Note: the PDK is modified. The flow below ran on ASAP7 with modified .lib files, in which the cells' delays, pin capacitances and power were randomly rescaled. The results are therefore not those of the original ASAP7. The other PDK files (.lef, .gds, wire RC) are unchanged.

### src/rtl/definitions_pkg.sv
// -----------------------------------------------------------------------------
// definitions_pkg
// Shared constants for the load path and the state type of the control-read
// buffer writer.
//   MAX_LOAD_WIDTH      features moved per FIFO word
//   FEATURE_BIT_SIZE    bits per feature
//   MAX_INPUT_BUF_SIZE  entries in the input feature buffer (deliberately not a
//                       power of two, so the address wrap is a real compare)
//   ctrlread_wr_state_t IDLE / RUN / DRAIN / FINISH
// -----------------------------------------------------------------------------
package definitions_pkg;

    localparam int MAX_LOAD_WIDTH     = 4;
    localparam int FEATURE_BIT_SIZE   = 8;
    localparam int MAX_INPUT_BUF_SIZE = 12;

    typedef enum logic [1:0] {
        IDLE,
        RUN,
        DRAIN,
        FINISH
    } ctrlread_wr_state_t;

endpackage

### src/rtl/ctrlread_buf_writer.sv
// -----------------------------------------------------------------------------
// ctrlread_buf_writer
// Pops num_words words from the control-read data FIFO and writes them into
// the input feature buffer starting at base_addr, wrapping at BUF_DEPTH.
// Ends with a one-cycle done pulse, or an aborted pulse after a clean abort.
//
// Ports
//   clk, rst            clock, asynchronous active-high reset
//   start               launch a transfer (sampled in IDLE only)
//   base_addr           first buffer address (< BUF_DEPTH)
//   num_words           words to move, 0..BUF_DEPTH
//   abort               cancel the transfer in progress
//   busy                transfer in progress
//   done / aborted      one-cycle completion pulses (mutually exclusive)
//   fifo_dout           FIFO read data, valid the cycle after fifo_rd_en
//   fifo_empty          FIFO empty flag
//   fifo_rd_en          FIFO pop (combinational)
//   buf_wr_en           buffer write strobe (registered)
//   buf_addr            buffer write address (registered)
//   buf_wdata           buffer write data (pass-through of fifo_dout)
// -----------------------------------------------------------------------------
module ctrlread_buf_writer
    import definitions_pkg::*;
#(
    parameter int WIDTH      = MAX_LOAD_WIDTH * FEATURE_BIT_SIZE,
    parameter int BUF_DEPTH  = MAX_INPUT_BUF_SIZE,
    parameter int ADDR_WIDTH = $clog2(BUF_DEPTH),
    parameter int LEN_WIDTH  = $clog2(BUF_DEPTH + 1)
) (
    input  logic                  clk,
    input  logic                  rst,
    input  logic                  start,
    input  logic [ADDR_WIDTH-1:0] base_addr,
    input  logic [LEN_WIDTH-1:0]  num_words,
    input  logic                  abort,
    output logic                  busy,
    output logic                  done,
    output logic                  aborted,
    input  logic [WIDTH-1:0]      fifo_dout,
    input  logic                  fifo_empty,
    output logic                  fifo_rd_en,
    output logic                  buf_wr_en,
    output logic [ADDR_WIDTH-1:0] buf_addr,
    output logic [WIDTH-1:0]      buf_wdata
);

    localparam logic [ADDR_WIDTH-1:0] LAST_ADDR = ADDR_WIDTH'(BUF_DEPTH - 1);

    ctrlread_wr_state_t    state_q, state_d;
    logic [LEN_WIDTH-1:0]  issued_q, issued_d;
    logic [LEN_WIDTH-1:0]  num_q, num_d;
    logic [ADDR_WIDTH-1:0] addr_q, addr_d;
    logic                  abort_flag_q, abort_flag_d;
    logic                  rd_en_q, rd_en_d;

    // -------------------------------------------------------------------------
    // Next-state and pop decision
    // -------------------------------------------------------------------------
    always_comb begin
        // NOTE: every signal driven here gets a default first, so no path
        // leaves one unassigned and no latch is inferred.
        state_d      = state_q;
        issued_d     = issued_q;
        num_d        = num_q;
        addr_d       = addr_q;
        abort_flag_d = abort_flag_q;
        rd_en_d      = 1'b0;

        // The write address advances after every write landing this cycle.
        if (rd_en_q) begin
            addr_d = (addr_q == LAST_ADDR) ? '0 : addr_q + 1'b1;
        end

        unique case (state_q)
            IDLE: begin
                if (start) begin
                    num_d        = num_words;
                    issued_d     = '0;
                    addr_d       = base_addr;
                    abort_flag_d = 1'b0;
                    state_d      = (num_words == '0) ? FINISH : RUN;
                end
            end

            RUN: begin
                rd_en_d = !fifo_empty && !abort && (issued_q < num_q);
                if (abort) begin
                    abort_flag_d = 1'b1;
                    state_d      = DRAIN;
                end else if (rd_en_d) begin
                    issued_d = issued_q + 1'b1;
                    if (issued_d == num_q) begin
                        state_d = DRAIN;
                    end
                end
            end

            // Nothing is popped in DRAIN, so the only pop still in flight is
            // the one being written this cycle; once it lands we can finish.
            DRAIN:   state_d = FINISH;

            FINISH:  state_d = IDLE;

            default: state_d = IDLE;
        endcase
    end

    // -------------------------------------------------------------------------
    // State registers
    // -------------------------------------------------------------------------
    always_ff @(posedge clk or posedge rst) begin
        // NOTE: state uses non-blocking assignments so every flop samples the
        // pre-edge values, independent of statement order.
        if (rst) begin
            state_q      <= IDLE;
            issued_q     <= '0;
            num_q        <= '0;
            addr_q       <= '0;
            abort_flag_q <= 1'b0;
            rd_en_q      <= 1'b0;
        end else begin
            state_q      <= state_d;
            issued_q     <= issued_d;
            num_q        <= num_d;
            addr_q       <= addr_d;
            abort_flag_q <= abort_flag_d;
            rd_en_q      <= rd_en_d;
        end
    end

    // -------------------------------------------------------------------------
    // Outputs
    // -------------------------------------------------------------------------
    assign busy       = (state_q != IDLE);
    assign done       = (state_q == FINISH) && !abort_flag_q;
    assign aborted    = (state_q == FINISH) &&  abort_flag_q;
    assign fifo_rd_en = rd_en_d;
    assign buf_wr_en  = rd_en_q;
    assign buf_addr   = addr_q;
    assign buf_wdata  = fifo_dout;

endmodule

### config.mk
export PLATFORM = asap7
export DESIGN_NAME = ctrlread_buf_writer
export DESIGN_NICKNAME = d
export VERILOG_FILES = /design/src/rtl/definitions_pkg.sv /design/src/rtl/ctrlread_buf_writer.sv
export SDC_FILE = /design/constraint.sdc
export NUM_CORES = 1
export LEC_CHECK = 0
export BUFFER_PORTS_ARGS = -buffer_cell BUFx3_ASAP7_75t_R
export CORE_MARGIN = 1.2
export CORE_UTILIZATION = 48
export CORNER = WC
export DETAILED_ROUTE_END_ITERATION = 7
export PLACE_DENSITY = 0.86
export REMOVE_ABC_BUFFERS = 1
export SYNTH_ARGS = -nofsm -noshare
export SYNTH_HDL_FRONTEND = slang
export SYNTH_SLANG_ARGS = --single-unit
export WC_NLDM_LIB_FILES = /design/modified/asap7sc7p5t_AO_RVT_SS_nldm_211120.lib /design/modified/asap7sc7p5t_INVBUF_RVT_SS_nldm_220122.lib /design/modified/asap7sc7p5t_OA_RVT_SS_nldm_211120.lib /design/modified/asap7sc7p5t_SIMPLE_RVT_SS_nldm_211120.lib /design/modified/asap7sc7p5t_SEQ_RVT_SS_nldm_220123.lib
### constraint.sdc
# times in ps, capacitances in fF
create_clock -name clk -period 1880 [get_ports clk]
set_input_delay 564 -clock clk [delete_from_list [all_inputs] [get_ports clk]]
set_output_delay 564 -clock clk [all_outputs]
set_load 1 [all_outputs]
### asap7_excerpts/config.mk
# From asap7/config.mk (excerpt)
# The design's config.mk overrides what is set with ?=.
export DONT_USE_CELLS          = *x1p*_ASAP7* *xp*_ASAP7*
export DONT_USE_CELLS          += SDF* ICG*
export MIN_ROUTING_LAYER       ?= M2
export MIN_CLK_ROUTING_LAYER   ?= M4
export MAX_ROUTING_LAYER       ?= M7
### asap7_excerpts/tech.lef
# From asap7/lef/asap7_tech_1x_201209.lef (excerpt)
LAYER M2
  TYPE ROUTING ;
  DIRECTION HORIZONTAL ;
  WIDTH 0.018 ;
  PITCH 0.045 0.036 ;
END M2
LAYER M3
  TYPE ROUTING ;
  DIRECTION VERTICAL ;
  PITCH 0.036 ;
  WIDTH 0.018 ;
END M3
LAYER M4
  TYPE ROUTING ;
  DIRECTION HORIZONTAL ;
  PITCH 0.048 ;
  WIDTH 0.024 ;
END M4
LAYER M5
  TYPE ROUTING ;
  DIRECTION VERTICAL ;
  PITCH 0.048 ;
  WIDTH 0.024 ;
END M5
LAYER M6
  TYPE ROUTING ;
  DIRECTION HORIZONTAL ;
  PITCH 0.064 ;
  WIDTH 0.032 ;
END M6
LAYER M7
  TYPE ROUTING ;
  DIRECTION VERTICAL ;
  PITCH 0.064 ;
  WIDTH 0.032 ;
  TYPE ROUTING ;
  DIRECTION VERTICAL ;
END M7
# From asap7/lef/asap7sc7p5t_28_R_1x_220121a.lef (excerpt)
SITE asap7sc7p5t
  CLASS CORE ;
  SIZE 0.054 BY 0.270 ;
END asap7sc7p5t
### asap7_excerpts/setRC.tcl
# From asap7/setRC.tcl (excerpt)
# kohm/um and fF/um, for estimates until the routed wires are extracted.
set_layer_rc -layer M2 -resistance 4.62311E-02 -capacitance 1.84542E-01
set_layer_rc -layer M3 -resistance 3.63251E-02 -capacitance 1.53955E-01
set_layer_rc -layer M4 -resistance 2.03083E-02 -capacitance 1.89434E-01
set_layer_rc -layer M5 -resistance 1.93005E-02 -capacitance 1.71593E-01
set_layer_rc -layer M6 -resistance 1.18619E-02 -capacitance 1.76146E-01
set_layer_rc -layer M7 -resistance 1.25311E-02 -capacitance 1.47030E-01
set_wire_rc -signal -resistance 3.23151E-02 -capacitance 1.73323E-01
set_wire_rc -clock -resistance 5.13971E-02 -capacitance 1.44549E-01
### asap7_excerpts/modified/cells.lib
/* modified .lib: these are not the original PDK's values */
/* An excerpt, not the whole library; the values are the modified ones that the flow read. Cells:
   for some kinds of gate, the type with the most instances after synthesis of the first run. Some
   cells of the worst setup path after layout of the first run are included. Delay tables are given
   for some arcs of that path, cut to the rows and columns near its slews and loads. The other
   tables are samples, cut to their first index points. All files have the units and conditions of
   the first. Everything else is left out. */
/* /design/modified/asap7sc7p5t_AO_RVT_SS_nldm_211120.lib (modified) */
library (asap7sc7p5t_AO_RVT_SS_nldm_211120) {
  delay_model : table_lookup;
  capacitive_load_unit (1,ff);
  leakage_power_unit : "1pW";
  time_unit : "1ps";
  voltage_unit : "1V";
  nom_voltage : 0.63;
  lu_table_template (delay_template_7x7_x1) {
    variable_1 : input_net_transition;
    variable_2 : total_output_net_capacitance;
  }
  cell (AO21x1_ASAP7_75t_R) {
    area : 0.08748;
    leakage_power () {
      value : 2217.84;
    }
    pin (Y) {
      direction : output;
      function : "(A1 * A2) + (B)";
      timing () {
        related_pin : "A1";
        timing_sense : positive_unate;
        timing_type : combinational;
        cell_rise (delay_template_7x7_x1) {
          index_1 ("5, 10");
          index_2 ("0.72, 1.44, 2.88");
          values ( \
            "30.9083, 37.4854, 49.6029", \
            "32.49, 39.071, 51.1867" \
          );
        }
      }
    }
    pin (A1) {
      direction : input;
      capacitance : 0.375589;
      rise_capacitance : 0.375589;
      fall_capacitance : 0.370154;
    }
    pin (A2) {
      direction : input;
      capacitance : 0.385624;
      rise_capacitance : 0.38545;
      fall_capacitance : 0.385624;
    }
    pin (B) {
      direction : input;
      capacitance : 0.386273;
      rise_capacitance : 0.383499;
      fall_capacitance : 0.386273;
    }
  }
}
/* /design/modified/asap7sc7p5t_INVBUF_RVT_SS_nldm_220122.lib (modified) */
library (asap7sc7p5t_INVBUF_RVT_SS_nldm_211120) {
  lu_table_template (delay_template_7x7_x1) {
    variable_1 : input_net_transition;
    variable_2 : total_output_net_capacitance;
  }
  power_lut_template (power_template_7x7_x1) {
    variable_1 : input_transition_time;
    variable_2 : total_output_net_capacitance;
  }
  cell (BUFx2_ASAP7_75t_R) {
    area : 0.0729;
    leakage_power () {
      value : 1640.73;
    }
    pin (Y) {
      direction : output;
      function : "A";
      internal_power () {
        related_pin : "A";
        rise_power (power_template_7x7_x1) {
          index_1 ("5, 10");
          index_2 ("1.44, 2.88, 5.76");
          values ( \
            "0.120502, 0.12599, 0.130286", \
            "0.118836, 0.124141, 0.128482" \
          );
        }
      }
    }
    pin (A) {
      direction : input;
      capacitance : 0.410265;
      rise_capacitance : 0.410265;
      fall_capacitance : 0.410164;
    }
  }
  cell (BUFx3_ASAP7_75t_R) {
    area : 0.08748;
    pin (Y) {
      direction : output;
      function : "A";
      timing () {
        related_pin : "A";
        timing_sense : positive_unate;
        timing_type : combinational;
        cell_rise (delay_template_7x7_x1) {
          index_1 ("40, 80, 160");
          index_2 ("1.44, 2.88, 5.76");
          values ( \
            "48.065, 53.4284, 62.8922", \
            "61.8416, 67.4261, 77.1401", \
            "80.9813, 87.1264, 97.156" \
          );
        }
        cell_fall (delay_template_7x7_x1) {
          index_1 ("5, 10");
          index_2 ("1.44, 2.88, 5.76");
          values ( \
            "35.2434, 40.0271, 48.0693", \
            "37.5334, 42.3423, 50.3515" \
          );
        }
      }
    }
    pin (A) {
      direction : input;
      capacitance : 0.476043;
      rise_capacitance : 0.476001;
      fall_capacitance : 0.476043;
    }
  }
  cell (INVx1_ASAP7_75t_R) {
    area : 0.04374;
    leakage_power () {
      value : 820.303;
    }
    pin (Y) {
      direction : output;
      function : "!A";
      timing () {
        related_pin : "A";
        timing_sense : negative_unate;
        timing_type : combinational;
        cell_rise (delay_template_7x7_x1) {
          index_1 ("40, 80, 160");
          index_2 ("0.72, 1.44, 2.88");
          values ( \
            "21.5794, 28.704, 39.4892", \
            "28.601, 38.5216, 53.4187", \
            "37.4609, 51.2113, 72.0266" \
          );
        }
      }
    }
    pin (A) {
      direction : input;
      capacitance : 0.520889;
      rise_capacitance : 0.520889;
      fall_capacitance : 0.520301;
    }
  }
}
/* /design/modified/asap7sc7p5t_OA_RVT_SS_nldm_211120.lib (modified) */
library (asap7sc7p5t_OA_RVT_SS_nldm_211120) {
  lu_table_template (delay_template_7x7_x1) {
    variable_1 : input_net_transition;
    variable_2 : total_output_net_capacitance;
  }
  cell (OA21x2_ASAP7_75t_R) {
    area : 0.10206;
    leakage_power () {
      value : 3219.43;
    }
    pin (Y) {
      direction : output;
      function : "(A1 * B) + (A2 * B)";
      timing () {
        related_pin : "A1";
        timing_sense : positive_unate;
        timing_type : combinational;
        cell_rise (delay_template_7x7_x1) {
          index_1 ("5, 10, 20");
          index_2 ("1.44, 2.88, 5.76");
          values ( \
            "57.6768, 68.759, 88.1018", \
            "60.6012, 71.6987, 91.0478", \
            "67.1951, 78.2397, 97.6035" \
          );
        }
      }
    }
    pin (A1) {
      direction : input;
      capacitance : 0.523265;
      rise_capacitance : 0.518498;
      fall_capacitance : 0.523265;
    }
    pin (A2) {
      direction : input;
      capacitance : 0.553782;
      rise_capacitance : 0.553782;
      fall_capacitance : 0.552988;
    }
    pin (B) {
      direction : input;
      capacitance : 0.54224;
      rise_capacitance : 0.54224;
      fall_capacitance : 0.536058;
    }
  }
}
/* /design/modified/asap7sc7p5t_SIMPLE_RVT_SS_nldm_211120.lib (modified) */
library (asap7sc7p5t_SIMPLE_RVT_SS_nldm_211120) {
  lu_table_template (delay_template_7x7_x1) {
    variable_1 : input_net_transition;
    variable_2 : total_output_net_capacitance;
  }
  power_lut_template (power_template_7x7_x1) {
    variable_1 : input_transition_time;
    variable_2 : total_output_net_capacitance;
  }
  cell (AND3x1_ASAP7_75t_R) {
    area : 0.08748;
    leakage_power () {
      value : 1402.25;
    }
    pin (Y) {
      direction : output;
      function : "(A * B * C)";
      timing () {
        related_pin : "A";
        timing_sense : positive_unate;
        timing_type : combinational;
        cell_rise (delay_template_7x7_x1) {
          index_1 ("5, 10, 20");
          index_2 ("0.72, 1.44, 2.88");
          values ( \
            "55.3407, 65.408, 82.8733", \
            "57.4297, 67.4376, 84.9528", \
            "62.218, 72.2554, 89.7582" \
          );
        }
      }
    }
    pin (A) {
      direction : input;
      capacitance : 0.433448;
      rise_capacitance : 0.432166;
      fall_capacitance : 0.433448;
    }
    pin (B) {
      direction : input;
      capacitance : 0.403795;
      rise_capacitance : 0.403795;
      fall_capacitance : 0.396567;
    }
    pin (C) {
      direction : input;
      capacitance : 0.403171;
      rise_capacitance : 0.403171;
      fall_capacitance : 0.394547;
    }
  }
  cell (MAJx2_ASAP7_75t_R) {
    area : 0.13122;
    leakage_power () {
      value : 1910.36;
    }
    pin (Y) {
      direction : output;
      function : "(A * B) + (A * C) + (B * C)";
      timing () {
        related_pin : "A";
        timing_sense : positive_unate;
        timing_type : combinational;
        cell_rise (delay_template_7x7_x1) {
          index_1 ("5, 10, 20");
          index_2 ("1.44, 2.88");
          values ( \
            "32.3442, 38.3515", \
            "33.9001, 39.8907", \
            "37.1611, 43.1386" \
          );
        }
      }
    }
    pin (A) {
      direction : input;
      capacitance : 0.494733;
      rise_capacitance : 0.494479;
      fall_capacitance : 0.494733;
    }
    pin (B) {
      direction : input;
      capacitance : 0.931145;
      rise_capacitance : 0.923669;
      fall_capacitance : 0.931145;
    }
    pin (C) {
      direction : input;
      capacitance : 0.785533;
      rise_capacitance : 0.785533;
      fall_capacitance : 0.784013;
    }
  }
  cell (NAND2x1_ASAP7_75t_R) {
    area : 0.08748;
    leakage_power () {
      value : 744.527;
    }
    pin (Y) {
      direction : output;
      function : "(!A) + (!B)";
      timing () {
        related_pin : "A";
        timing_sense : negative_unate;
        timing_type : combinational;
        cell_rise (delay_template_7x7_x1) {
          index_1 ("5, 10, 20");
          index_2 ("0.72, 1.44, 2.88");
          values ( \
            "20.5308, 27.0409, 39.7867", \
            "22.786, 29.3519, 42.1506", \
            "27.6382, 34.1643, 46.9634" \
          );
        }
      }
    }
    pin (A) {
      direction : input;
      capacitance : 0.675176;
      rise_capacitance : 0.675176;
      fall_capacitance : 0.651467;
    }
    pin (B) {
      direction : input;
      capacitance : 0.674844;
      rise_capacitance : 0.674777;
      fall_capacitance : 0.674844;
    }
  }
  cell (NOR2x1_ASAP7_75t_R) {
    area : 0.08748;
    leakage_power () {
      value : 1311.95;
    }
    pin (Y) {
      direction : output;
      function : "(!A * !B)";
      timing () {
        related_pin : "A";
        timing_sense : negative_unate;
        timing_type : combinational;
        cell_rise (delay_template_7x7_x1) {
          index_1 ("5, 10");
          index_2 ("0.72, 1.44");
          values ( \
            "26.7738, 35.702", \
            "29.9075, 38.9019" \
          );
        }
      }
    }
    pin (A) {
      direction : input;
      capacitance : 1.03423;
      rise_capacitance : 1.0044;
      fall_capacitance : 1.03423;
    }
    pin (B) {
      direction : input;
      capacitance : 1.05122;
      rise_capacitance : 1.05122;
      fall_capacitance : 1.04932;
    }
  }
  cell (OR3x1_ASAP7_75t_R) {
    area : 0.08748;
    leakage_power () {
      value : 1754.54;
    }
    pin (Y) {
      direction : output;
      function : "(A) + (B) + (C)";
      internal_power () {
        related_pin : "C";
        rise_power (power_template_7x7_x1) {
          index_1 ("5, 10, 20");
          index_2 ("0.72, 1.44");
          values ( \
            "0.0874103, 0.0905455", \
            "0.0856631, 0.0887993", \
            "0.0813784, 0.0840182" \
          );
        }
      }
    }
    pin (A) {
      direction : input;
      capacitance : 0.609589;
      rise_capacitance : 0.609589;
      fall_capacitance : 0.608767;
    }
    pin (B) {
      direction : input;
      capacitance : 0.567102;
      rise_capacitance : 0.559783;
      fall_capacitance : 0.567102;
    }
    pin (C) {
      direction : input;
      capacitance : 0.567681;
      rise_capacitance : 0.557764;
      fall_capacitance : 0.567681;
    }
  }
  cell (OR5x1_ASAP7_75t_R) {
    area : 0.11664;
    pin (Y) {
      direction : output;
      function : "(A) + (B) + (C) + (D) + (E)";
      timing () {
        related_pin : "A";
        timing_sense : positive_unate;
        timing_type : combinational;
        cell_fall (delay_template_7x7_x1) {
          index_1 ("20, 40");
          index_2 ("2.88, 5.76, 11.52");
          values ( \
            "140.015, 171.962, 226.748", \
            "147.37, 179.317, 234.038" \
          );
        }
      }
    }
    pin (A) {
      direction : input;
      capacitance : 0.536194;
      rise_capacitance : 0.536194;
      fall_capacitance : 0.533883;
    }
    pin (B) {
      direction : input;
      capacitance : 0.48256;
      rise_capacitance : 0.475638;
      fall_capacitance : 0.48256;
    }
    pin (C) {
      direction : input;
      capacitance : 0.480845;
      rise_capacitance : 0.471834;
      fall_capacitance : 0.480845;
    }
    pin (D) {
      direction : input;
      capacitance : 0.482266;
      rise_capacitance : 0.471652;
      fall_capacitance : 0.482266;
    }
    pin (E) {
      direction : input;
      capacitance : 0.523554;
      rise_capacitance : 0.511842;
      fall_capacitance : 0.523554;
    }
  }
  cell (TIEHIx1_ASAP7_75t_R) {
    area : 0.04374;
    leakage_power () {
      value : 1.2978;
    }
    pin (H) {
      direction : output;
      function : "1";
    }
  }
  cell (XNOR2x2_ASAP7_75t_R) {
    area : 0.16038;
    leakage_power () {
      value : 4067.15;
    }
    pin (Y) {
      direction : output;
      function : "(A * B) + (!A * !B)";
      timing () {
        related_pin : "A";
        timing_sense : positive_unate;
        timing_type : combinational;
        when : "B";
        cell_rise (delay_template_7x7_x1) {
          index_1 ("5, 10");
          index_2 ("1.44, 2.88, 5.76");
          values ( \
            "60.907, 72.1473, 91.5688", \
            "63.4346, 74.679, 94.1023" \
          );
        }
      }
    }
    pin (A) {
      direction : input;
      capacitance : 0.730775;
      rise_capacitance : 0.730115;
      fall_capacitance : 0.730775;
    }
    pin (B) {
      direction : input;
      capacitance : 0.695621;
      rise_capacitance : 0.695621;
      fall_capacitance : 0.626655;
    }
  }
}
/* /design/modified/asap7sc7p5t_SEQ_RVT_SS_nldm_220123.lib (modified) */
library (asap7sc7p5t_SEQ_RVT_SS_nldm_220123) {
  lu_table_template (delay_template_7x7) {
    variable_1 : input_net_transition;
    variable_2 : total_output_net_capacitance;
  }
  power_lut_template (passive_power_template_7x1) {
    variable_1 : input_transition_time;
  }
  cell (DFFASRHQNx1_ASAP7_75t_R) {
    area : 0.37908;
    leakage_power () {
      value : 4965.44;
    }
    pin (QN) {
      direction : output;
      function : "IQN";
      timing () {
        related_pin : "CLK";
        timing_sense : non_unate;
        timing_type : rising_edge;
        cell_rise (delay_template_7x7) {
          index_1 ("5, 10");
          index_2 ("0.72, 1.44");
          values ( \
            "105.576, 116.959", \
            "108.154, 119.558" \
          );
        }
      }
    }
    pin (CLK) {
      direction : input;
      capacitance : 0.360205;
      rise_capacitance : 0.360205;
      fall_capacitance : 0.359719;
      internal_power () {
        when : "(!D * !RESETN * !SETN * !QN)";
        rise_power (passive_power_template_7x1) {
          index_1 ("5, 10, 20");
          values ( \
            "0.184673, 0.183306, 0.181139" \
          );
        }
      }
    }
    pin (D) {
      direction : input;
      capacitance : 0.438083;
      rise_capacitance : 0.438083;
      fall_capacitance : 0.433005;
    }
    pin (RESETN) {
      direction : input;
      capacitance : 0.584341;
      rise_capacitance : 0.584341;
      fall_capacitance : 0.581885;
    }
    pin (SETN) {
      direction : input;
      capacitance : 0.85192;
      rise_capacitance : 0.85192;
      fall_capacitance : 0.851497;
    }
    ff (IQN,IQNN) {
      clear : "!SETN";
      clocked_on : "CLK";
      next_state : "!D";
      preset : "!RESETN";
    }
  }
}
Results with the modified .lib:
After elaboration in Yosys (flattened, before gate mapping)
Index checks and enable logic that the tools add are counted.

Magnitude comparators: 1. Reduce and logical (&&, ||, !) cells: 15. Eq/ne operators: 11. Add/sub/neg operators: 2. Muxes and demuxes: 18.

Operators by type and width (count): 2-to-1 mux 4 bit (7); 2-to-1 mux 2 bit (5); adder 4 x 1 -> 4 bit (second input constant) (2); inequality test 2 bit (second input constant) (4); case mux 2 bit (4 select lines) (1); case mux 4 bit (2 select lines) (1); inequality test 3 bit (second input constant) (2); AND reduction 3 bit (2); == test 2 bit (second input constant) (2); == test 4 bit (1); == test 4 bit (second input constant) (1); logical AND 1 bit (4); logical NOT 4 bit (1); less-than comparator 4 bit (1); AND reduction 4 bit (1); nonzero test 2 bit (2); logical NOT 1 bit (3); 2-to-1 mux 1 bit (3); == test 2 x 1 -> 1 bit (second input constant) (1); logical NOT 2 bit (1); case mux 1 bit (2 select lines) (1); AND reduction 2 bit (1).

Word-level logic and storage cells: 53. Flip-flop bits (word level): 16. Output and inout bits: 41. Input port bits: 45.

Logic depth before layout (Yosys ltp)
Gate-level depths: netlist of the first run.

Depth after elaboration: 6. Depth in mapped cells: 8.

Worst setup path before layout of the first run
No wires, ideal clock.

Path kind: in2out. Start point: input fifo_empty. End point: output fifo_rd_en. Data required time: 1316.0 ps. Path buffers: 0. Slack: 556.9 ps. Data arrival time: 759.1 ps. Stages: 2. Cell sequence: OR5x1 -> INVx1.

Cells in the longest elaborated chain, start to end: 4.

RTL lines: from (decl) (line ctrlread_buf_writer.sv:40) `input logic fifo_empty,`; logical NOT 1 bit (line ctrlread_buf_writer.sv:86) `rd_en_d = !fifo_empty && !abort && (issued_q < num_q);`; logical AND 1 bit (2 in a row) (line ctrlread_buf_writer.sv:86); 2-to-1 mux 1 bit (line ctrlread_buf_writer.sv:74) `unique case (state_q)`; to (decl) (line ctrlread_buf_writer.sv:41) `output logic fifo_rd_en,`.

No other way between the ends.

Worst setup path after layout of the first run
Start point: input abort. End point: output fifo_rd_en.

Cells in the longest elaborated chain, start to end: 4.

RTL lines: from (decl) (line ctrlread_buf_writer.sv:35) `input logic abort,`; logical NOT 1 bit (line ctrlread_buf_writer.sv:86); logical AND 1 bit (2 in a row) (line ctrlread_buf_writer.sv:86); 2-to-1 mux 1 bit (line ctrlread_buf_writer.sv:74).

No other way between the ends.

The excerpt's cells in the synthesized netlist of the first run
Instances and area: BUFx2 (count 36, area of all instances 2.624 um2); INVx1 (count 21, area of all instances 0.919 um2); DFFASRHQNx1 (count 16, area of all instances 6.065 um2); OR3x1 (count 11, area of all instances 0.962 um2); OA21x2 (count 9, area of all instances 0.919 um2); NAND2x1 (count 7, area of all instances 0.612 um2); AND3x1 (count 6, area of all instances 0.525 um2); AO21x1 (count 4, area of all instances 0.350 um2); XNOR2x2 (count 3, area of all instances 0.481 um2); OR5x1 (count 3, area of all instances 0.350 um2); NOR2x1 (count 3, area of all instances 0.262 um2); MAJx2 (count 2, area of all instances 0.262 um2); BUFx3 (count 1, area of all instances 0.087 um2); TIEHIx1 (count 1, area of all instances 0.044 um2); types not in the excerpt (17) (count 30, area of all instances 3.630 um2); total (count 153, area of all instances 18.094 um2).

Slew, load and delay along the final worst setup path of the first run
Extracted parasitics: loads include the wires, and delays are computed at the effective capacitance, not at the whole load.

Path kind: in2out. Input arrival: 564.0 ps.

Arcs: BUFx3 (pins A->Y, transitions fall->fall, wire delay to the input 0.0 ps, slew at the input 0.1 ps, fanout 5, load 3.66 fF, cell delay 39.8 ps, output arrival 603.8 ps); OR5x1 (pins A->Y, transitions fall->fall, wire delay to the input 0.5 ps, slew at the input 28.7 ps, fanout 5, load 4.49 fF, cell delay 160.8 ps, output arrival 765.2 ps); INVx1 (pins A->Y, transitions fall->rise, wire delay to the input 0.5 ps, slew at the input 119.9 ps, fanout 2, load 1.13 fF, cell delay 39.7 ps, output arrival 805.3 ps); BUFx3 (pins A->Y, transitions rise->rise, wire delay to the input 0.1 ps, slew at the input 49.3 ps, fanout 1, load 1.17 fF, cell delay 50.3 ps, output arrival 855.7 ps).

Data arrival time: 855.8 ps. Data required time: 1316.0 ps. Slack: 460.2 ps.

Results with the modified .lib:
==> metrics.json, run 1 <==
{
  "total_wirelength_um": 425,
  "synth.top_cell.area_share_pct": 33.5,
  "synth.yosys.warnings": 1,
  "detailedPlacementHpwl_um": 339,
  "num_antenna_cells": 0,
  "core_sq_um": 35.9,
  "groute.usage.overall_pct": 7.31,
  "final_wtd_congestion": 0.481,
  "first_pass_iters": 3,
  "criticalPathCategory": "in -> out",
  "flops_latches_synth": 16,
  "synth_top_flop_cell": "DFFASRHQNx1",
  "final_cell_mix": "INVx1 (21), BUFx3 (21), DFFASRHQNx1 (16), TIEHIx1 (16), OR3x1 (11)",
  "postCtsSetupRepairBufs": 0,
  "finalCoreUtilization_pct": 52.4,
  "total_of_endpoints_with_negative_setup_slack_in_the_final_report": 0,
  "worst_ir_drop_vdd_v": 0.000494,
  "die_area_sq_um": 72.9,
  "cp.required_ps": 1316,
  "combinationalPowerShare_pct": 59.4,
  "worst-path-max-fanout": 5,
  "power_density_nw_per_um2": 2330,
  "net_switching_component_of_the_power_mw": 0.0159,
  "grt_start_max_net_pins": 17,
  "drive_above_1_share_pct": 33.1,
  "number_of_global_route_vias_before_repair": 1260,
  "rows": 22,
  "globalRoute.totalOverflow": 0,
  "worst_setup_path_end_kind": "output pin",
  "ys_async_sr_fraction_pct": 100,
  "cp_data_arrival_time_ps": 856,
  "drt_first_iter_violations": 42,
  "p_clk_share_pct": 7.2,
  "areaGrowthSynthToFinish_pct": 4.03,
  "detailroute.via_count": 1275,
  "start_util_pct": 50.4,
  "grt_pass1_wl_um": 627,
  "timing_worst_slew_pin_value_ps": 224,
  "clock_skew_ps": 7.10,
  "multi_input_gate_area_sq_um": 7.74,
  "reg2regPathDepth": 5,
  "cts_repair_resize_count": 0,
  "netlist.top_cell.by_area": "DFFASRHQNx1",
  "synth.yosys.seq_area_share_pct": 33.5,
  "timing.fmax_mhz": 704,
  "synth.lib_cells_used.distinct": 31,
  "worstHoldPathType": "reg -> reg",
  "synthesis.area_per_instance_sq_um": 0.118,
  "detail_route.vias_per_cell": 6.54,
  "sequentialPowerShare_pct": 33.5,
  "cts_root_buf": "BUFx2",
  "max-cap-violations": 0,
  "run_status": "finished clean",
  "netSwitchingFraction_pct": 36.3,
  "cts_tree": "built",
  "seqCellArea_sq_um": 6.07,
  "die_w_um": 8.54,
  "leakage_power_summed_over_all_cells_nw": 203,
  "drt-wirelength-per-cell_um": 2.18,
  "report.final.slew_viol_count": 0,
  "internal-power_mw": 0.0277,
  "remaining_drc_errors": 0,
  "timing.setup.tns_ps": 0,
  "nFillCells": 202,
  "rsz_0062_raised_after_global_routing": "false",
  "netlist_instances": 153,
  "die-height_um": 8.54,
  "post-route-min-period_ps": 1420,
  "cts_max_level": 1,
  "cts_sinks": 16,
  "worstSetupStartpointType": "input pin",
  "cts_buffers": 3,
  "cts-hold-fix-buffers": 0,
  "final_antenna_net_count": 0,
  "finalCritPeriodShare_pct": 75.5,
  "ys_top_cells_by_area": "DFFASRHQNx1 (34%), BUFx2 (15%), OR3x1 (5.3%), INVx1 (5.1%), OA21x2 (5.1%)",
  "cts.reportedPaths.clkPinSlew_ps": 54,
  "hold_slack_ps": 142,
  "worstHoldPathCells": 1,
  "syn-cell-area_sq_um": 18.1,
  "report.final.hold_viol_count": 0,
  "total_power_mw": 0.0438,
  "io_buffer_count": 21,
  "pin_count": 86,
  "num-nets-final": 198,
  "max_slew_margin_pct": 30.1,
  "cts-root-to-sink-buffers": 2,
  "clock_latency_ps": 89
}
worst paths after layout:
kind                         startpoint  slack, ps           end
hold reg to reg            abort_flag_q        142  abort_flag_q
min in group asynchronous           rst        498   buf_addr[1]
hold / removal             abort_flag_q        142  abort_flag_q
max in group asynchronous           rst       1327      num_q[2]
setup / recovery                  abort        460    fifo_rd_en
setup reg to reg            issued_q[1]       1098   issued_q[3]
power groups by stage:
stage	Combinational, mW	Sequential (mW)	Clock, mW
5_1_grt	0.0274	0.0151	0.00355
3_5_place_dp	0.0260	0.0149	0
3_3_place_gp	0.0256	0.0147	0
6_report	0.0260	0.0147	0.00315
2_1_floorplan	0.0214	0.0142	0
4_1_cts	0.0261	0.0147	0.00322
final cells by class:
| cell class | count | share of cell area, % |
|---|---|---|
| multi-input cells | 73 | 41.1 |
| flip-flops and latches | 16 | 32.2 |
| repair buffers | 21 | 9.76 |
| well taps | 44 | 6.82 |
| inverters | 22 | 5.19 |
| tie cells | 16 | 3.72 |
| clock buffers | 3 | 1.16 |
sequential cells by signal (all words and copies together) (netlist names):
| signal | flops |
|---|---|
| issued_q | 4 |
| num_q | 4 |
| buf_wr_en | 1 |
| state_q | 2 |
| buf_addr | 4 |
| abort_flag_q | 1 |
through the flow:
step | worst slack, ps | std cells | instance area, sq um
detailed placement | 461 | 192 | 18.6
finish | 460 | 195 | 18.8
floorplan | 557 | 127 | 15.5
global route | 450 | 195 | 18.8
global placement | 466 | 192 | 18.6
CTS | 460 | 195 | 18.8
worst max-delay path: stages:
cell and delay, ps:
BUFx3 40, OR5x1 161, INVx1 40, BUFx3 50
cells by family (layout without fill, tap and decap cells):
logic type / after synthesis / after routing / share of synthesized area [%]
AO/OA/AOI/OAI: 28 / 28 / 17.1
XOR/XNOR: 5 / 5 / 4.59
adder cells (fa/ha/maj): 2 / 2 / 1.45
buffers and inverters: 63 / 46 / 23.4
flip-flops: 16 / 16 / 33.5
other: 1 / 16 / 0.242
AND/OR/NAND/NOR: 38 / 38 / 19.7
layer usage:
metal  GRT usage [%]  wire, um  vias up
M7                 0         0        -
M3              12.5       165       77
M6              6.91        41        4
M1                 -         -      445
M5              2.02        33       32
M4              4.64        61       47
M2              13.0       124      670
synth_stat cells, drive strengths merged (3+ instances only):
| cell | count |
|---|---|
| OAI21 | 4 |
| OR3 | 11 |
| NAND2 | 7 |
| DFFASRHQN | 16 |
| XNOR2 | 4 |
| OA21 | 9 |
| BUF | 41 |
| OA211 | 5 |
| INV | 22 |
| OR5 | 3 |
| AO21 | 5 |
| NOR2 | 3 |
| AND3 | 6 |
(Power assumes the default switching activity.)
==> run 2: changes to the inputs <==
--- a/config.mk
+++ b/config.mk
@@ -5,12 +5,13 @@
 export SDC_FILE = /design/constraint.sdc
 export NUM_CORES = 1
 export LEC_CHECK = 0
+export ABC_AREA = 1
 export BUFFER_PORTS_ARGS = -buffer_cell BUFx3_ASAP7_75t_R
 export CORE_MARGIN = 1.2
-export CORE_UTILIZATION = 48
+export CORE_UTILIZATION = 47
 export CORNER = WC
 export DETAILED_ROUTE_END_ITERATION = 7
-export PLACE_DENSITY = 0.86
+export PLACE_DENSITY = 0.82
 export REMOVE_ABC_BUFFERS = 1
 export SYNTH_ARGS = -nofsm -noshare
 export SYNTH_HDL_FRONTEND = slang
==> constraint.sdc (replaced) <==
# times in ps, capacitances in fF
create_clock -name clk -period 1369 [get_ports clk]
set_input_delay 410.7 -clock clk [delete_from_list [all_inputs] [get_ports clk]]
set_output_delay 410.7 -clock clk [all_outputs]
set_load 1 [all_outputs]
Results with the modified .lib:
==> metrics.json, run 2 <==
{
  "worst-path-max-fanout": 4,
  "min_to": "abort_flag_q",
  "netlist_instances": 193,
  "flops_latches_synth": 16,
  "ys_top_cells_by_area": "DFFASRHQNx1 (29%), BUFx2 (14%), NAND2x1 (12%), AOI21x1 (9.4%), INVx1 (8.1%)",
  "ys_async_sr_fraction_pct": 100,
  "detailroute.via_count": 1355,
  "globalRoute.totalOverflow": 0,
  "reg2regPathDepth": 9,
  "worstHoldPathType": "reg -> reg",
  "cts.reportedPaths.clkPinSlew_ps": 57,
  "syn-cell-area_sq_um": 21.1,
  "worstHoldPathCells": 2,
  "worst_setup_path_end_kind": "output pin",
  "critical_path.reg2reg.endpoint": "issued_q[0]",
  "criticalPathCategory": "in -> out",
  "cp.required_ps": 958,
  "timing.setup.tns_ps": 0,
  "power_density_nw_per_um2": 3290,
  "die-height_um": 9.09,
  "dpl.cell_count": 236,
  "die_area_sq_um": 82.7,
  "die_w_um": 9.09,
  "synth.yosys.warnings": 1,
  "cts_root_buf": "BUFx2",
  "number_of_global_route_vias_before_repair": 1341,
  "remaining_drc_errors": 0,
  "drt_first_iter_violations": 24,
  "final_cell_mix": "INVx1 (39), NAND2x1 (30), BUFx3 (21)",
  "groute.usage.overall_pct": 6.78,
  "timing_worst_slew_pin_value_ps": 203,
  "num-nets-final": 238,
  "finalCritPeriodShare_pct": 80.4,
  "io_buffer_count": 21,
  "final_wtd_congestion": 0.488,
  "finish.cell_count_without_fillers": 240,
  "worst_ir_drop_vdd_v": 0.000523,
  "cts-root-to-sink-buffers": 2,
  "m4RoutedLength_um": 59,
  "run_status": "finished clean",
  "max-cap-violations": 0,
  "rows": 24,
  "areaGrowthSynthToFinish_pct": 5.47,
  "clock_latency_ps": 90,
  "cts-hold-fix-buffers": 0,
  "timing.fmax_mhz": 908,
  "cts_max_level": 1,
  "grt_start_max_net_pins": 17,
  "max_slew_margin_pct": 36.4,
  "detailedPlacementHpwl_um": 360,
  "num_antenna_cells": 0,
  "grt_pass1_wl_um": 671,
  "cts_sinks": 16,
  "cp_data_arrival_time_ps": 690,
  "report.final.hold_viol_count": 0,
  "first_pass_iters": 2,
  "synth.top_cell.area_share_pct": 28.8,
  "post-route-min-period_ps": 1101,
  "clock_skew_ps": 6.16,
  "drt-wirelength-per-cell_um": 1.80,
  "reg2reg_setup_slack_ps": 812,
  "pin_count": 86,
  "total_of_endpoints_with_negative_setup_slack_in_the_final_report": 0,
  "synth.lib_cells_used.distinct": 27,
  "top_cells_by_instance_count_after_synthesis": "BUFx2 (39), INVx1 (39), NAND2x1 (30)",
  "worstReg2RegStart": "issued_q[3]",
  "netlist.top_cell.by_area": "DFFASRHQNx1",
  "synth_top_flop_cell": "DFFASRHQNx1",
  "start_util_pct": 48.9,
  "total_wirelength_um": 433,
  "leakage_power_summed_over_all_cells_nw": 233,
  "routed-wl-m3_um": 152,
  "worst_setup_path_startpoint": "abort",
  "min-delay-start": "abort_flag_q",
  "final_antenna_net_count": 0,
  "cts_buffers": 3,
  "report.final.slew_viol_count": 0,
  "cts_tree": "built",
  "core_sq_um": 43.0,
  "detail_route.vias_per_cell": 5.65,
  "synthesis.area_per_instance_sq_um": 0.109,
  "cts_repair_resize_count": 0,
  "worstSetupStartpointType": "input pin",
  "layout.cells.most_common": "INVx1",
  "postCtsSetupRepairBufs": 0,
  "rsz_0062_raised_after_global_routing": "false",
  "synth.yosys.seq_area_share_pct": 28.8,
  "drive_above_1_share_pct": 29.2,
  "wl_m2_um": 139
}
[run 2: changes by cell type after synthesis, moves of 5 or more]
| cell | delta |
|---|---|
| OR3x1 | -9 |
| AND3x1 | -5 |
| NAND2x2 | +9 |
| NAND2x1 | +23 |
| OA211x2 | -5 |
| OA21x2 | -6 |
| AOI21x1 | +15 |
| INVx1 | +18 |
[run 2: power by group]
part / switching [mW] / internal (mW)
Combinational: 0.0204 / 0.0261
Sequential: 0.00592 / 0.0149
Clock: 0.00303 / 0.00244
[run 2: cell families after synthesis]
kind of cell | Yosys count | share of synthesized area [%]
buf+inv | 88 | 25.6
simple gates | 54 | 26.3
compound gates | 31 | 17.0
flops | 16 | 28.8
xor+xnor | 2 | 1.52
fa+ha+maj | 1 | 0.623
other cells | 1 | 0.208
[run 2: routing by layer]
metal | vias to the layer above | GRT usage, % | share of wire (%)
M7 | - | 0 | 0
M6 | 4 | 6.52 | 10
M5 | 40 | 2.30 | 8.1
M4 | 62 | 4.78 | 14
M3 | 69 | 10.3 | 35
M2 | 663 | 12.6 | 32
M1 | 517 | - | -
[run 2: worst max-delay path by stage]
stage / to / slack, ps
3_5_place_dp: fifo_rd_en / 267
2_1_floorplan: fifo_rd_en / 362
4_1_cts: fifo_rd_en / 267
6_report: fifo_rd_en / 268
5_1_grt: fifo_rd_en / 252
3_3_place_gp: fifo_rd_en / 270
[run 2: stage by stage]
step                      utilization (%)  cell area [sq um]  worst slack (ps)  hold WS (ps)  power [mW]
after floorplan                         -               18.6               362           142      0.0601
final                                51.6               22.2               268           147      0.0730
after detailed placement             50.8               21.9               267           147      0.0680
after CTS                            51.6               22.2               267           146      0.0734
after global routing                 51.6               22.2               252           159      0.0768
after global placement               50.8               21.9               270           148      0.0673
[run 2: layout make-up]
cell class	count	area, sq um
clock buffers	4	0.335
multi-input cells	88	9.56
inverters	47	2.30
repair buffers	21	1.84
flip-flops and latches	16	6.07
fillers	230	20.8
well taps	48	1.40
tie cells	16	0.700
[run 2: worst max-delay path, stage by stage]
cell     delay, ps
BUFx3           32
INVx1           20
NAND2x1         23
AOI21x1         34
INVx2           17
AOI21x1         32
AND2x4          73
BUFx3           47
==> run 3: changes to the inputs <==
--- a/config.mk
+++ b/config.mk
@@ -5,10 +5,10 @@
 export SDC_FILE = /design/constraint.sdc
 export NUM_CORES = 1
 export LEC_CHECK = 0
-export ABC_AREA = 1
+export ABC_AREA = 0
 export BUFFER_PORTS_ARGS = -buffer_cell BUFx3_ASAP7_75t_R
 export CORE_MARGIN = 1.2
-export CORE_UTILIZATION = 47
+export CORE_UTILIZATION = 45
 export CORNER = WC
 export DETAILED_ROUTE_END_ITERATION = 7
 export PLACE_DENSITY = 0.82
==> constraint.sdc (replaced) <==
# times in ps, capacitances in fF
create_clock -name clk -period 1070 [get_ports clk]
set_input_delay 321 -clock clk [delete_from_list [all_inputs] [get_ports clk]]
set_output_delay 321 -clock clk [all_outputs]
set_load 1 [all_outputs]
Results with the modified .lib:
==> metrics.json, run 3 (synthesis gave the netlist of run 1 again) <==
{
  "run_status": "finished clean",
  "finish.cell_count_without_fillers": 197,
  "postCtsSetupRepairBufs": 0,
  "final_cell_mix": "BUFx3 (23), INVx1 (21), DFFASRHQNx1 (16), TIEHIx1 (16), OR3x1 (11)",
  "num-nets-final": 200,
  "cts_repair_resize_count": 0,
  "leakage_power_summed_over_all_cells_nw": 206,
  "max_stage_delay_ps": 165,
  "die_area_sq_um": 76.4,
  "cp.required_ps": 749,
  "pin_count": 86,
  "areaGrowthSynthToFinish_pct": 4.99,
  "max-cap-violations": 0,
  "drt_first_iter_violations": 41,
  "critPathTopFamily": "simple AND/OR/NAND/NOR gates",
  "worst-path-max-fanout": 4,
  "criticalPathCategory": "reg -> out",
  "worstHoldPathType": "reg -> reg",
  "die_w_um": 8.74,
  "detailroute.via_count": 1282,
  "cts-hold-fix-buffers": 0,
  "detail_route.vias_per_cell": 6.51,
  "timing_worst_slew_pin_value_ps": 246,
  "final_wtd_congestion": 0.521,
  "crit_path_cell_trace": "XOR2x1 > AO21x2 > NOR3x1 > OR5x1 > INVx1 > BUFx3",
  "cts_buffers": 3,
  "worstSetupStartpointType": "register",
  "detailedPlacementHpwl_um": 351,
  "crit_path_buffers_inverters": 2,
  "cp_data_arrival_time_ps": 699,
  "grt_start_max_net_pins": 17,
  "nFillCells": 190,
  "start_util_pct": 48.6,
  "cts_sinks": 16,
  "cts_tree": "built",
  "die-height_um": 8.74,
  "worst_setup_path_end_kind": "output pin",
  "report.final.hold_viol_count": 0,
  "post-route-min-period_ps": 1020,
  "power_density_nw_per_um2": 4080,
  "timing.fmax_mhz": 981,
  "core_sq_um": 37.2,
  "grt_pass1_wl_um": 643,
  "layout.cells.most_common": "BUFx3",
  "worst_ir_drop_vdd_v": 0.00118,
  "remaining_drc_errors": 0,
  "cts-root-to-sink-buffers": 2,
  "dpl.cell_count": 194,
  "num_antenna_cells": 0,
  "rsz_0062_raised_after_global_routing": "false",
  "first_pass_iters": 4,
  "drt-wirelength-per-cell_um": 2.26,
  "cts_max_level": 1,
  "timing.setup.tns_ps": 0,
  "cts.reportedPaths.clkPinSlew_ps": 53,
  "groute.usage.overall_pct": 6.86,
  "clock_skew_ps": 5.71,
  "finalCritPeriodShare_pct": 95.3,
  "final_antenna_net_count": 0,
  "report.final.slew_viol_count": 0,
  "rows": 22,
  "globalRoute.totalOverflow": 0,
  "cts_root_buf": "BUFx2",
  "clock_latency_ps": 88,
  "io_buffer_count": 21,
  "total_wirelength_um": 445,
  "cp_slowest_cell": "DFFASRHQNx1",
  "drive_above_1_share_pct": 34.0,
  "total_of_endpoints_with_negative_setup_slack_in_the_final_report": 0,
  "number_of_global_route_vias_before_repair": 1233,
  "max_slew_margin_pct": 23.2
}
==> run 3: cell types whose count changed in the layout (fill, tap and decap cells not counted), moves of 6 or more <==
cell | before | now
NAND2x1 | 30 | 7
OA21x2 | 3 | 9
AOI21x1 | 17 | 2
NAND2x2 | 9 | 0
OR3x1 | 2 | 11
INVx1 | 39 | 21
==> run 3: path summary, 6_finish.rpt <==
check	cells after the start	startpoint	end	slack, ps
hold reg to reg	1	abort_flag_q	abort_flag_q	142
hold / removal	1	abort_flag_q	abort_flag_q	142
max in group asynchronous	2	rst	buf_addr[0]	760
setup / recovery	6	issued_q[3]	fifo_rd_en	50
min in group asynchronous	2	rst	buf_addr[3]	254
setup reg to reg	7	issued_q[3]	issued_q[3]	299
==> run 3: metrics by stage <==
step	cell area [sq um]	worst slack (ps)	hold WS, ps	power (mW)	utilization (%)
2_1_floorplan	15.5	179	132	0.0624	-
3_3_place_gp	18.8	180	141	0.0711	50.5
3_5_place_dp	18.8	166	141	0.0723	50.5
4_1_cts	19.0	48.5	143	0.0777	51.1
5_1_grt	19.0	22.3	145	0.0811	51.1
6_report	19.0	50.2	142	0.0776	51.1
==> run 3: area by class of cell <==
class | count | area, sq um | area share, %
flip-flops and latches | 16 | 6.07 | 31.9
tie cells | 16 | 0.700 | 3.68
multi-input cells | 73 | 7.74 | 40.8
inverters | 22 | 0.977 | 5.14
well taps | 44 | 1.28 | 6.75
clock buffers | 3 | 0.219 | 1.15
repair buffers | 23 | 2.01 | 10.6
==> run 3: power breakdown <==
part           total, mW  switching [mW]  leakage [nW]  internal, mW
Combinational     0.0467          0.0182           156        0.0284
Sequential        0.0253         0.00656          47.4        0.0187
Clock            0.00557         0.00360          2.46       0.00197
==> run 3: worst register-to-register path, delay by kind of cell (launching register included) <==
kind	cells	stage delay, ps
compound gates	2	97
xor+xnor	1	114
buf+inv	1	67
flops	1	165
simple gates	3	288
==> run 3: routing by layer <==
metal	vias to the layer above	track usage [%]	wire (um)	part of all wire, %
M4	51	5.11	70	16
M6	0	6.32	40	9.0
M3	99	10.3	160	36
M2	649	13.5	141	32
M1	449	-	-	-
M7	-	0	0	0
M5	34	1.61	33	7.4
